**config.mk**
```make
export PLATFORM = asap7
export DESIGN_NAME = apb_qch_ctrl
export DESIGN_NICKNAME = d
export VERILOG_FILES = /design/src/rtl/apb_qch_ctrl.sv
export SDC_FILE = /design/constraint.sdc
export NUM_CORES = 1
export LEC_CHECK = 0
export ABC_AREA = 1
export BUFFER_PORTS_ARGS = -buffer_cell BUFx2_ASAP7_75t_R
export CAP_MARGIN = 40
export CORE_MARGIN = 3
export CORE_UTILIZATION = 50
export CORNER = BC
export DETAILED_ROUTE_END_ITERATION = 8
export MAX_ROUTING_LAYER = M5
export PLACE_DENSITY = 0.77
export SLEW_MARGIN = 40
export SYNTH_ARGS = -nofsm -noshare
export SYNTH_HDL_FRONTEND = slang
export SYNTH_SLANG_ARGS = --single-unit
```
**constraint.sdc**
```tcl
# times in ps, capacitances in fF
create_clock -name pclk_i -period 374 [get_ports pclk_i]
set_clock_uncertainty 10 [all_clocks]
set_input_delay 74.8 -clock pclk_i [delete_from_list [all_inputs] [get_ports pclk_i]]
set_output_delay 74.8 -clock pclk_i [all_outputs]
set_load 5 [all_outputs]
```
**src/rtl/apb_qch_ctrl.sv**
```systemverilog
// Q-channel power controller driving the APB isolator's qreqn from an idle counter and wake sources.
// Optional build macro QCH_DENY_CNT_EN adds an 8-bit saturating deny counter output deny_cnt_o.
module apb_qch_ctrl #(
    parameter int IDLE_W = 8
) (
    input  logic              pclk_i,
    input  logic              presetn_i,
    input  logic              en_i,
    input  logic              wake_req_i,
    input  logic [IDLE_W-1:0] idle_thresh_i,
    input  logic              qactive_i,
    input  logic              qacceptn_i,
    input  logic              qdeny_i,
    output logic              qreqn_o,
    output logic [2:0]        q_state_o,
    output logic              stopped_o
`ifdef QCH_DENY_CNT_EN
    ,
    output logic [7:0]        deny_cnt_o
`endif
);

    typedef enum logic [2:0] {
        ST_RUN      = 3'd0,
        ST_REQUEST  = 3'd1,
        ST_STOPPED  = 3'd2,
        ST_EXIT     = 3'd3,
        ST_DENIED   = 3'd4,
        ST_CONTINUE = 3'd5
    } q_state_t;

    q_state_t          state_q, state_d;
    logic [IDLE_W-1:0] idle_cnt_q, idle_cnt_d;
    logic              qreqn_q, qreqn_d;
    logic              idle, wake;

    assign idle = ~qactive_i & ~wake_req_i & en_i;
    assign wake = qactive_i | wake_req_i | ~en_i;

    // NOTE: every variable gets a default before the case so no path leaves it unassigned (no latch).
    always_comb begin
        state_d    = state_q;
        idle_cnt_d = '0;
        case (state_q)
            ST_RUN: begin
                // Compare before increment, so the counter stops at the threshold and never wraps.
                if (!idle) begin
                    idle_cnt_d = '0;
                end else if (idle_cnt_q >= idle_thresh_i) begin
                    state_d = ST_REQUEST;
                end else begin
                    idle_cnt_d = idle_cnt_q + 1'b1;
                end
            end
            ST_REQUEST: begin
                // Wake is deliberately ignored until the isolator answers; accept beats deny.
                if (!qacceptn_i) begin
                    state_d = ST_STOPPED;
                end else if (qdeny_i) begin
                    state_d = ST_DENIED;
                end
            end
            ST_STOPPED: begin
                if (wake) begin
                    state_d = ST_EXIT;
                end
            end
            ST_EXIT: begin
                if (qacceptn_i) begin
                    state_d = ST_RUN;
                end
            end
            ST_DENIED: begin
                state_d = ST_CONTINUE;
            end
            ST_CONTINUE: begin
                if (!qdeny_i) begin
                    state_d = ST_RUN;
                end
            end
            default: begin
                state_d = ST_STOPPED;
            end
        endcase
    end

    // qreqn is registered from the next state so it has no combinational path from inputs.
    always_comb begin
        qreqn_d = (state_d == ST_RUN) || (state_d == ST_EXIT) || (state_d == ST_CONTINUE);
    end

    // NOTE: sequential state uses non-blocking assignments so all flops update together at the edge.
    always_ff @(posedge pclk_i) begin
        if (!presetn_i) begin
            state_q    <= ST_STOPPED;
            idle_cnt_q <= '0;
            qreqn_q    <= 1'b0;
        end else begin
            state_q    <= state_d;
            idle_cnt_q <= idle_cnt_d;
            qreqn_q    <= qreqn_d;
        end
    end

    assign qreqn_o   = qreqn_q;
    assign q_state_o = state_q;
    assign stopped_o = (state_q == ST_STOPPED);

`ifdef QCH_DENY_CNT_EN
    logic [7:0] deny_cnt_q;
    logic       deny_inc;

    assign deny_inc = (state_q == ST_REQUEST) && (state_d == ST_DENIED);

    always_ff @(posedge pclk_i) begin
        if (!presetn_i) begin
            deny_cnt_q <= 8'd0;
        end else if (deny_inc && (deny_cnt_q != 8'hff)) begin
            deny_cnt_q <= deny_cnt_q + 8'd1;
        end
    end

    assign deny_cnt_o = deny_cnt_q;
`endif

endmodule
```
; Word-level counts from Yosys, hierarchy flattened
; Cells that the tools add are included.
[classes]
addsub = 1
magnitude_cmp = 1
n_eq_ne = 7
muxes = 8
n_bitwise = 10
n_reduce_logical = 5
[ops]
columns = op, n
row1 = 2-to-1 mux 3 bit, 7
row2 = case mux 3 bit (6 select lines), 1
row3 = == test 3 x 2 -> 1 bit (second input constant), 3
row4 = == test 3 bit (second input constant), 3
row5 = adder 8 x 1 -> 8 bit (second input constant), 1
row6 = >= comparator 8 bit, 1
row7 = zero test 3 bit, 2
row8 = inverter 1 bit, 6
row9 = OR reduction 4 bit, 1
row10 = == test 3 x 1 -> 1 bit (second input constant), 1
row11 = bitwise AND 1 bit, 2
row12 = logical OR 1 bit, 2
row13 = bitwise OR 1 bit, 2
[word_totals]
regBits = 12
input_bits = 15
out_inout_bits = 5
elab_cells = 35

; Longest topological paths before layout
; Gate-level depths: netlist of run 1.
[depth]
ltp_word = 8
ltp_mapped = 8

; Worst setup path after synthesis of run 1
; OpenSTA, ideal clock, no wires.
[synth_path]
path_type = reg-to-output
start = register state_q[1] (netlist: q_state_o[1])
end = output stopped_o
t_arrival_ps = 114.0
required_time_ps = 289.2
slack_ps = 175.2
stages_incl_launch_ff = 4
cell_sequence = DFFHQNx1 -> INVx1 -> NAND2x1 -> NOR2x1
[synth_via]
elab_chain_len = 1
[synth_rtl]
columns = item, line_no
row1 = start: declaration, 32  ; q_state_t state_q, state_d;
row2 = start signal: assignment, 99  ; state_q <= state_d;
row3 = == test 3 x 2 -> 1 bit, 107  ; assign stopped_o = (state_q == ST_STOPPED);
row4 = end: declaration, 16  ; output logic stopped_o
; Every way passes these cells.

; Worst setup path in the final report of run 1
; Ends and elaborated chain as after synthesis.

==> reports/results.txt, run 1 <==
Hpwl dp: 200 um
Clock buffer depth: 2
H-tree depth: 1
Rel. slew slack: 84.1%
Worst Path Max Fanout: 4
CTS tree: built
Final Cycle Share: 61.1%
Placer Congestion: 0.490
Pre-antenna DRT Iters: 2
R2R cell count: 7
DR DRC count: 0
Final hold vios: 0
DIE AREA: 123 um2
Crit path buf inv count: 2
Fillers: 150
YS warnings: 1
Die height: 11.1 um
HP Class: reg -> reg
Synth unique cells: 21
# resized after CTS: 0
CTS buffer count: 3
Cell family with most CP delay: flip-flops
Cell Chain, Critical Path: INVx1 -> NAND2x1 -> NOR2x1 -> BUFx2
Share of cells above drive strength 1: 40.0%
CTS clk-pin slew, worst paths: 16 ps
Hold-fix buffers at CTS: 0
Diodes inserted: 0
Post-layout net count: 142
CP endpoint: stopped_o
Fmax: 4.38 GHz
Largest net degree at the start of global routing: 9
Critical Path Start: q_state_o[1]
Area of the core: 24.7 um2
Area grow syn2layout: 20.4%
Status: complete, no violations
Initial Util: 52.7%
CP endpoint kind: primary output
R2r setup slk: 193 ps
Clock root buffer: BUFx2
Leakage: 9.77 nW
Reg2reg end: idle_cnt_q[6]
CP Launch Type: flop
Max incr delay on CP: 47 ps
IO Port Bufs: 19
Total grt overflow: 0
Post-route setup TNS: 0 ps
Setup bufs post-CTS: 0
Mapped Area: 13.0 um2
Die width: 11.1 um
DR iter-0 viols: 5
Drt wl/cell: 1.32 um
Synthesized flop and latch total: 12
Clock insertion delay at the later pin of the skew report: 30 ps
Syn_area_per_cell: 0.126 um2
Setup CP Type: reg -> out
Slew Viols, Final: 0
Mapped Cells: 103
Syn Nets: 118
Final Instance Area: 15.7 um2
# IOs: 20
Crit path time final: 228 ps
RSZ-0062 raised after global routing: no
Routed Antenna Nets: 0
WL final: 213 um
Global-route wire length before repair: 360 um
Max Cap Violations: 0
Sequential share of the synthesized area: 26.9%
Cell depth of the worst setup path: 4
Total GRT Usage: 2.98%
Reg2reg start: idle_cnt_q[0]
Crit path max-delay cell type: DFFHQNx1
Number of global-route vias before repair: 823
Vias: 783
Final setup fails: 0
Worst EP required: 289 ps
Worst path arrival time: 144 ps
Site Rows: 18
VDD IR max: 2920 uV
Clock sink count: 12
Placed cell areas: 15.4 um2
Vias per Instance: 4.86
Slew @ Worst Pin: 50.9 ps
P per Cell Area: 6340 nW/um2
## worst min path at each step
| stage | from | endpoint | slack [ps] | cells after the start |
|---|---|---|---|---|
| 3_3_place_gp | idle_cnt_q[0] | idle_cnt_q[0] | 40 | 1 |
| 5_1_grt | idle_cnt_q[0] | idle_cnt_q[0] | 43 | 1 |
| 4_1_cts | idle_cnt_q[0] | idle_cnt_q[0] | 41 | 1 |
| 6_report | idle_cnt_q[0] | idle_cnt_q[0] | 41 | 1 |
| 2_1_floorplan | idle_cnt_q[0] | idle_cnt_q[0] | 39 | 1 |
| 3_5_place_dp | idle_cnt_q[0] | idle_cnt_q[0] | 41 | 1 |
## cell usage in the layout (no fill, tap or decap)
cell and n:
INVx1 16, INVx2 1, AND3x1 1, BUFx2 22, AND2x4 8, NAND3x1 2, AO21x1 2, XOR2x2 8
XOR2x1 3, NOR2x1 14, DFFHQNx1 12, OAI21x1 2, OA22x2 1, MAJx2 2, AOI211x1 1, NOR2x2 4
NAND2x1 17, NOR3x1 1, INVx3 1, OR2x2 1, NAND2x2 2, AOI21x1 4
## cells by family after synthesis
logic type,count (synthesis),synth area share [%]
AOI/OAI and AO/OA,10,9.19
buffers and inverters,18,6.39
and+or+nand+nor,50,41.6
adders and majority gates,2,2.02
xor gates and xnor gates,11,13.9
DFF,12,26.9
## cell usage after synthesis
library cell,n,area [um2]
OA22x2,1,0.146
MAJx2,2,0.262
NOR2x1,14,1.22
NOR2x2,4,0.583
INVx1,16,0.700
XOR2x2,8,1.28
NAND2x2,2,0.292
NAND3x1,2,0.321
AO21x1,2,0.175
INVx3,1,0.0729
AOI21x1,4,0.467
OR2x2,1,0.0875
NOR3x1,1,0.160
NAND2x1,17,1.49
OAI21x1,2,0.233
DFFHQNx1,12,3.50
AND3x1,1,0.0875
XOR2x1,3,0.525
AND2x4,8,1.17
AOI211x1,1,0.175
INVx2,1,0.0583
## state kept, by name, indices dropped and copies added, names as in the netlist
signal	cells
idle_cnt_q	8
q_state_o	3
qreqn_o	1
## metrics by stage
step | hold WS, ps | power [mW] | cells | worst slack (ps) | util, %
floorplan | 38.9 | 0.0673 | 103 | 175 | -
global placement | 40.4 | 0.0751 | 158 | 158 | 62.6
detailed placement | 40.8 | 0.0753 | 158 | 155 | 62.6
CTS | 41.3 | 0.0995 | 161 | 145 | 63.5
global route | 42.6 | 0.102 | 161 | 140 | 63.5
finish | 41.3 | 0.0993 | 161 | 146 | 63.5
## per-layer routing
metal / GRT usage (%) / vias up / wire length, um
M6: - / 0 / 0
M1: - / 349 / -
M7: - / - / 0
M3: 4.33 / 30 / 97
M5: 1.25 / 0 / 18
M2: 4.01 / 389 / 75
M4: 1.69 / 15 / 22
## where the power goes
group | total [mW] | switching (mW) | internal, mW | leakage (nW)
clock | 0.0260 | 0.0152 | 0.0109 | 0.130
sequential | 0.0512 | 0.00137 | 0.0498 | 1.93
combinational | 0.0220 | 0.0128 | 0.00923 | 7.71
## final cells by class
cell class                      instances  area, um2  area share, %
Sequential cell                        12       3.50           22.3
Inverter                               18      0.831           5.31
Tap cell                               36       1.05           6.70
Clock buffer                            3      0.219           1.40
Timing Repair Buffer                   19       1.39           8.85
Multi-Input combinational cell         73       8.68           55.4
Power figures use the tool's default switching activity.
==> run 2, diff against run 1 <==
--- a/config.mk
+++ b/config.mk
@@ -9,11 +9,11 @@
 export BUFFER_PORTS_ARGS = -buffer_cell BUFx2_ASAP7_75t_R
 export CAP_MARGIN = 40
 export CORE_MARGIN = 3
-export CORE_UTILIZATION = 50
+export CORE_UTILIZATION = 49
 export CORNER = BC
 export DETAILED_ROUTE_END_ITERATION = 8
 export MAX_ROUTING_LAYER = M5
-export PLACE_DENSITY = 0.77
+export PLACE_DENSITY = 0.79
 export SLEW_MARGIN = 40
 export SYNTH_ARGS = -nofsm -noshare
 export SYNTH_HDL_FRONTEND = slang
==> constraint.sdc (replaced) <==
# times in ps, capacitances in fF
create_clock -name pclk_i -period 190 [get_ports pclk_i]
set_clock_uncertainty 10 [all_clocks]
set_input_delay 38 -clock pclk_i [delete_from_list [all_inputs] [get_ports pclk_i]]
set_output_delay 38 -clock pclk_i [all_outputs]
set_load 5 [all_outputs]
==> run 2 against run 1 <==
Wire length rose by 5.2%. Critical endpoint unchanged. Combinational power rose by 120%. Critical path depth did not move. Final cell count rose by 5.6%. Global-route usage barely moved. Via count rose by 4.0%. Largest cell class unchanged. Clock power rose to 2.6 times the previous value. Count of clock-buffer cells in the layout rose by 1.
==> reports/results.txt, run 2 (synthesis gave the netlist of run 1 again) <==
Final hold vios: 0 (unchanged)
Final Instance Area: 16.5 um2 (was 15.7 um2)
Routed Antenna Nets: 0 (unchanged)
Die height: 11.2 um (was 11.1 um)
HP Class: in -> reg (was reg -> reg)
CP endpoint kind: primary output (unchanged)
Worst path arrival time: 135 ps (was 144 ps)
Total GRT Usage: 3.03% (was 2.98%)
Hold-fix buffers at CTS: 0 (unchanged)
Clock sink count: 12 (unchanged)
Global-route wire length before repair: 373 um (was 360 um)
Clock insertion delay at the later pin of the skew report: 30 ps (about the same)
Largest register FFs: 8 (unchanged)
IO Port Bufs: 19 (unchanged)
Placed cell areas: 15.8 um2 (was 15.4 um2)
DR iter-0 viols: 23 (was 5)
Reg2reg start: idle_cnt_q[1] (was idle_cnt_q[0])
Clock buffer depth: 2 (unchanged)
Worst hold stages: 2 (was 1)
R2R cell count: 7 (unchanged)
Number of global-route vias before repair: 848 (was 823)
Setup CP Type: reg -> out (unchanged)
Fillers: 140 (was 150)
Largest net degree at the start of global routing: 9 (unchanged)
DR DRC count: 0 (unchanged)
VDD IR max: 4360 uV (was 2920 uV)
R2r setup slk: 12 ps (was 193 ps)
Worst Path Max Fanout: 4 (unchanged)
Fmax: 5.48 GHz
CP Launch Type: flop (unchanged)
Die width: 11.2 um (was 11.1 um)
Slew @ Worst Pin: 38.7 ps (was 50.9 ps)
Worst hold endpoint: q_state_o[1] (was idle_cnt_q[0])
Crit path buf inv count: 2 (unchanged)
Total grt overflow: 0 (unchanged)
WL final: 224 um (was 213 um)
Vias: 814 (was 783)
Leakage: 10.9 nW (was 9.77 nW)
Cell Chain, Critical Path: INVx1 -> NAND2x1 -> NOR2x1 -> BUFx2 (unchanged)
Max incr delay on CP: 41 ps (was 47 ps)
Area grow syn2layout: 26.8% (was 20.4%)
# IOs: 20 (unchanged)
Most frequent cells in the layout: BUFx2 (22), NAND2x1 (17), INVx1 (16) (unchanged)
Initial Util: 52.7% (unchanged)
Site Rows: 18 (unchanged)
Rel. slew slack: 87.9% (was 84.1%)
Crit path max-delay cell type: DFFHQNx1 (unchanged)
Worst EP required: 142 ps (was 289 ps)
CTS clk-pin slew, worst paths: 17 ps (was 16 ps)
Max Cap Violations: 0 (unchanged)
Crit path time final: 183 ps
Pre-antenna DRT Iters: 2 (unchanged)
Commonest non-fill, non-tap cell in the layout: BUFx2 (unchanged)
RSZ-0062 raised after global routing: no (unchanged)
Hold wc startpoint: presetn_i (was idle_cnt_q[0])
Share of cells above drive strength 1: 44.8% (was 40.0%)
CTS tree: built (unchanged)
P per Cell Area: 13000 nW/um2 (was 6340 nW/um2)
Drt wl/cell: 1.32 um (about the same)
Slew Viols, Final: 0 (unchanged)
Clock root buffer: BUFx2 (unchanged)
Post-route setup TNS: 0 ps (unchanged)
Diodes inserted: 0 (unchanged)
Placer Congestion: 0.509 (was 0.490)
Post-layout net count: 150 (was 142)
Cell family with most CP delay: flip-flops (unchanged)
CTS buffer count: 3 (unchanged)
Hpwl dp: 200 um (about the same)
Register with the most flip-flops: idle_cnt_q (unchanged)
Final Cycle Share: 96.1%
Final setup fails: 0 (unchanged)
Reg2reg end: idle_cnt_q[6] (unchanged)
Area of the core: 24.7 um2 (unchanged)
DIE AREA: 124 um2 (was 123 um2)
Status: complete, no violations (unchanged)
Vias per Instance: 4.79 (was 4.86)
H-tree depth: 1 (unchanged)
-- run 2: per-layer routing --
| layer | track usage (%) | wire, um | up-vias |
|---|---|---|---|
| M1 | - | - | 365 |
| M4 | 1.39 | 22 | 12 |
| M6 | - | 0 | 0 |
| M3 | 4.31 | 97 | 29 |
| M2 | 4.46 | 89 | 408 |
| M7 | - | 0 | - |
| M5 | 1.27 | 15 | 0 |
-- run 2: worst max path at each step --
stage                     startpoint             to  cells past startpoint
floorplan              idle_cnt_q[0]  idle_cnt_q[6]                      7
global placement    idle_thresh_i[6]  idle_cnt_q[7]                      9
detailed placement  idle_thresh_i[6]  idle_cnt_q[7]                      9
CTS                     q_state_o[2]      stopped_o                      3
global route            q_state_o[1]      stopped_o                      4
finish                  q_state_o[1]      stopped_o                      4
-- run 2: final cells by class --
| class | instances | area, um2 | share of cell area [%] |
|---|---|---|---|
| flip-flops and latches | 12 | 3.51 | 21.3 |
| inverters | 18 | 0.831 | 5.04 |
| clock buffers | 4 | 0.335 | 2.03 |
| repair buffers | 27 | 2.08 | 12.6 |
| well taps | 36 | 1.05 | 6.37 |
| multi-input cells | 73 | 8.68 | 52.6 |
-- run 2: stage by stage --
step | instances | hold slack (ps) | power, mW | setup slack, ps | utilization (%)
floorplan | 103 | 23.7 | 0.133 | 11.8 | -
global placement | 162 | 40.1 | 0.149 | 9.36 | 64.0
detailed placement | 162 | 40.3 | 0.150 | 7.64 | 64.0
CTS | 167 | 5.40 | 0.215 | 3.69 | 65.8
global route | 170 | 5.15 | 0.220 | 1.12 | 66.8
finish | 170 | 5.65 | 0.214 | 7.48 | 66.8
-- run 2: where the power goes --
part           switching (mW)  internal, mW
sequential            0.00121        0.0979
combinational          0.0276        0.0201
clock                  0.0331        0.0339
total                  0.0619         0.152
-- run 2: what timing repair did --
item,CTS,global route
pin swaps,0,0
setup buffers,1,3
setup endpoints to repair,1,1
resized for setup,1,0
hold endpoints to repair,0,0
==> run 3, diff against run 2 <==
--- a/config.mk
+++ b/config.mk
@@ -13,7 +13,7 @@
 export CORNER = BC
 export DETAILED_ROUTE_END_ITERATION = 8
 export MAX_ROUTING_LAYER = M5
-export PLACE_DENSITY = 0.79
+export PLACE_DENSITY = 0.85
 export SLEW_MARGIN = 40
 export SYNTH_ARGS = -nofsm -noshare
 export SYNTH_HDL_FRONTEND = slang
==> run 3 against run 2 <==
Setup slack got worse by 2.1 ps. Via count up 1.7%. Non-clock buffer count decreased by 4. Largest power group unchanged. Global-route usage barely moved. Utilization decreased by 1.4 points. Flip-flop and latch count stayed put. Wire length shrank 3.1%. Critical path depth decreased by 1.
==> reports/results.txt, run 3 (synthesis gave the netlist of run 1 again) <==
IO Port Bufs: 19 (unchanged)
Clock root buffer: BUFx2 (unchanged)
CTS tree: built (unchanged)
DR DRC count: 0 (unchanged)
CP Launch Type: flop (unchanged)
Post-route setup TNS: 0 ps (unchanged)
Psw: 0.0609 mW (was 0.0619 mW)
Fmax: 5.42 GHz (was 5.48 GHz)
Pre-antenna DRT Iters: 2 (unchanged)
CTS clk-pin slew, worst paths: 16 ps (was 17 ps)
Total grt overflow: 0 (unchanged)
VDD IR max: 5440 uV (was 4360 uV)
Clock insertion delay at the later pin of the skew report: 30 ps (about the same)
Number of global-route vias before repair: 865 (was 848)
Most frequent cells in the layout: BUFx2 (22), NAND2x1 (17), INVx1 (16) (unchanged)
Drt wl/cell: 1.31 um (was 1.32 um)
Die height: 11.2 um (unchanged)
Max Cap Violations: 0 (unchanged)
Worst Path Max Fanout: 5 (was 4)
Min Hold Slack: 7.48 ps (was 5.65 ps)
Worst EP required: 142 ps (about the same)
Crit path setup slack, layout: 5.40 ps (was 7.48 ps)
Post-layout net count: 146 (was 150)
Register with the most flip-flops: idle_cnt_q (unchanged)
Sequential Power Share: 46.7% (was 46.4%)
Vias: 828 (was 814)
Initial Util: 52.7% (unchanged)
Leakage: 10.4 nW (was 10.9 nW)
Slew @ Worst Pin: 37.4 ps (was 38.7 ps)
Fin cells: 166 (was 170)
Logic pwr share: 22.1% (was 22.3%)
Total GRT Usage: 3.05% (was 3.03%)
Slew Viols, Final: 0 (unchanged)
M4 WL: 19 um (was 22 um)
Clk network pwr share: 31.2% (was 31.3%)
Final setup fails: 0 (unchanged)
WL final: 217 um (was 224 um)
Die width: 11.2 um (unchanged)
H-tree depth: 1 (unchanged)
Pwr Total: 0.213 mW (was 0.214 mW)
Crit path buf inv count: 1 (was 2)
Global-route wire length before repair: 375 um (was 373 um)
Setup CP Type: reg -> out (unchanged)
DIE AREA: 124 um2 (unchanged)
Fillers: 134 (was 140)
RSZ-0062 raised after global routing: no (unchanged)
# IOs: 20 (unchanged)
Area of the core: 24.7 um2 (unchanged)
Internal Power: 0.152 mW (about the same)
Crit path max-delay cell type: DFFHQNx2 (was DFFHQNx1)
CTS buffer count: 3 (unchanged)
Share of cells above drive strength 1: 43.8% (was 44.8%)
Worst path arrival time: 137 ps (was 135 ps)
M3 Routed Length: 102 um (was 97 um)
Clock sink count: 12 (unchanged)
CP endpoint kind: primary output (unchanged)
DR iter-0 viols: 30 (was 23)
HP Class: in -> reg (unchanged)
Crit path time final: 185 ps (was 183 ps)
Sw Share: 28.6% (was 29.0%)
Diodes inserted: 0 (unchanged)
Final Cycle Share: 97.2% (was 96.1%)
Max incr delay on CP: 55 ps (was 41 ps)
Pre-CTS worst setup slack: 7.71 ps (was 7.64 ps)
Rel. slew slack: 88.3% (was 87.9%)
P per Cell Area: 13200 nW/um2 (was 13000 nW/um2)
Final hold vios: 0 (unchanged)
Clock buffer depth: 2 (unchanged)
Routed Antenna Nets: 0 (unchanged)
Largest net degree at the start of global routing: 9 (unchanged)
Placer Congestion: 0.522 (was 0.509)
Hold-fix buffers at CTS: 0 (unchanged)
Largest register FFs: 8 (unchanged)
Commonest non-fill, non-tap cell in the layout: BUFx2 (unchanged)
Cell Chain, Critical Path: NAND2x1 -> NOR2x1 -> BUFx2 (was INVx1 -> NAND2x1 -> NOR2x1 -> BUFx2)
Cell family with most CP delay: flip-flops (unchanged)
WL M2: 74 um (was 89 um)
Site Rows: 18 (unchanged)
Vias per Instance: 4.99 (was 4.79)
DR top layer: M5 (unchanged)
Dpl cells: 161 (was 162)
Hpwl dp: 198 um (was 200 um)
Area grow syn2layout: 24.2% (was 26.8%)
Status: complete, no violations (unchanged)
==> run 3: changes by cell type in the layout (fill, tap and decap cells not counted) <==
cell | previous run | this run
BUFx3 | 8 | 4
DFFHQNx2 | 1 | 2
DFFHQNx1 | 11 | 10
==> run 3: final cells by class <==
type	instances	area (um2)	area share (%)
Inverter	18	0.831	5.14
Multi-Input combinational cell	73	8.68	53.7
Sequential cell	12	3.53	21.8
Tap cell	36	1.05	6.50
Timing Repair Buffer	23	1.74	10.7
Clock buffer	4	0.335	2.08
==> run 3: what timing repair did <==
item	in CTS	in global routing
pin swaps	0	0
resized for setup	0	2
setup endpoints to repair	1	2
setup buffers	1	0
==> run 3: final timing paths <==
check | cells past startpoint | slack, ps | from | to
worst min register to register | 1 | 41 | idle_cnt_q[0] | idle_cnt_q[0]
worst max register to register | 7 | 12 | idle_cnt_q[0] | idle_cnt_q[6]
worst max-delay path | 3 | 5 | q_state_o[2] | stopped_o
worst min-delay path | 2 | 7 | presetn_i | q_state_o[1]
==> run 3: power by group through the flow <==
| stage | Sequential [mW] | Clock (mW) | Combinational (mW) |
|---|---|---|---|
| floorplan | 0.104 | 0 | 0.0287 |
| global placement | 0.103 | 0 | 0.0460 |
| detailed placement | 0.103 | 0 | 0.0463 |
| CTS | 0.0992 | 0.0676 | 0.0477 |
| global route | 0.0992 | 0.0707 | 0.0496 |
| finish | 0.0992 | 0.0664 | 0.0470 |
==> run 3: routing by layer <==
metal | vias up | GRT usage, %
M2 | 422 | 4.32
M5 | 0 | 1.34
M3 | 34 | 4.39
M4 | 13 | 1.49
M7 | - | -
M1 | 359 | -
M6 | 0 | -
==> run 3: per-stage QoR <==
| step | area, um2 | util, % |
|---|---|---|
| final | 16.2 | 65.5 |
| after global routing | 16.2 | 65.5 |
| after CTS | 16.1 | 65.4 |
| after detailed placement | 15.7 | 63.7 |
| after global placement | 15.7 | 63.7 |
| after floorplan | 13.0 | - |
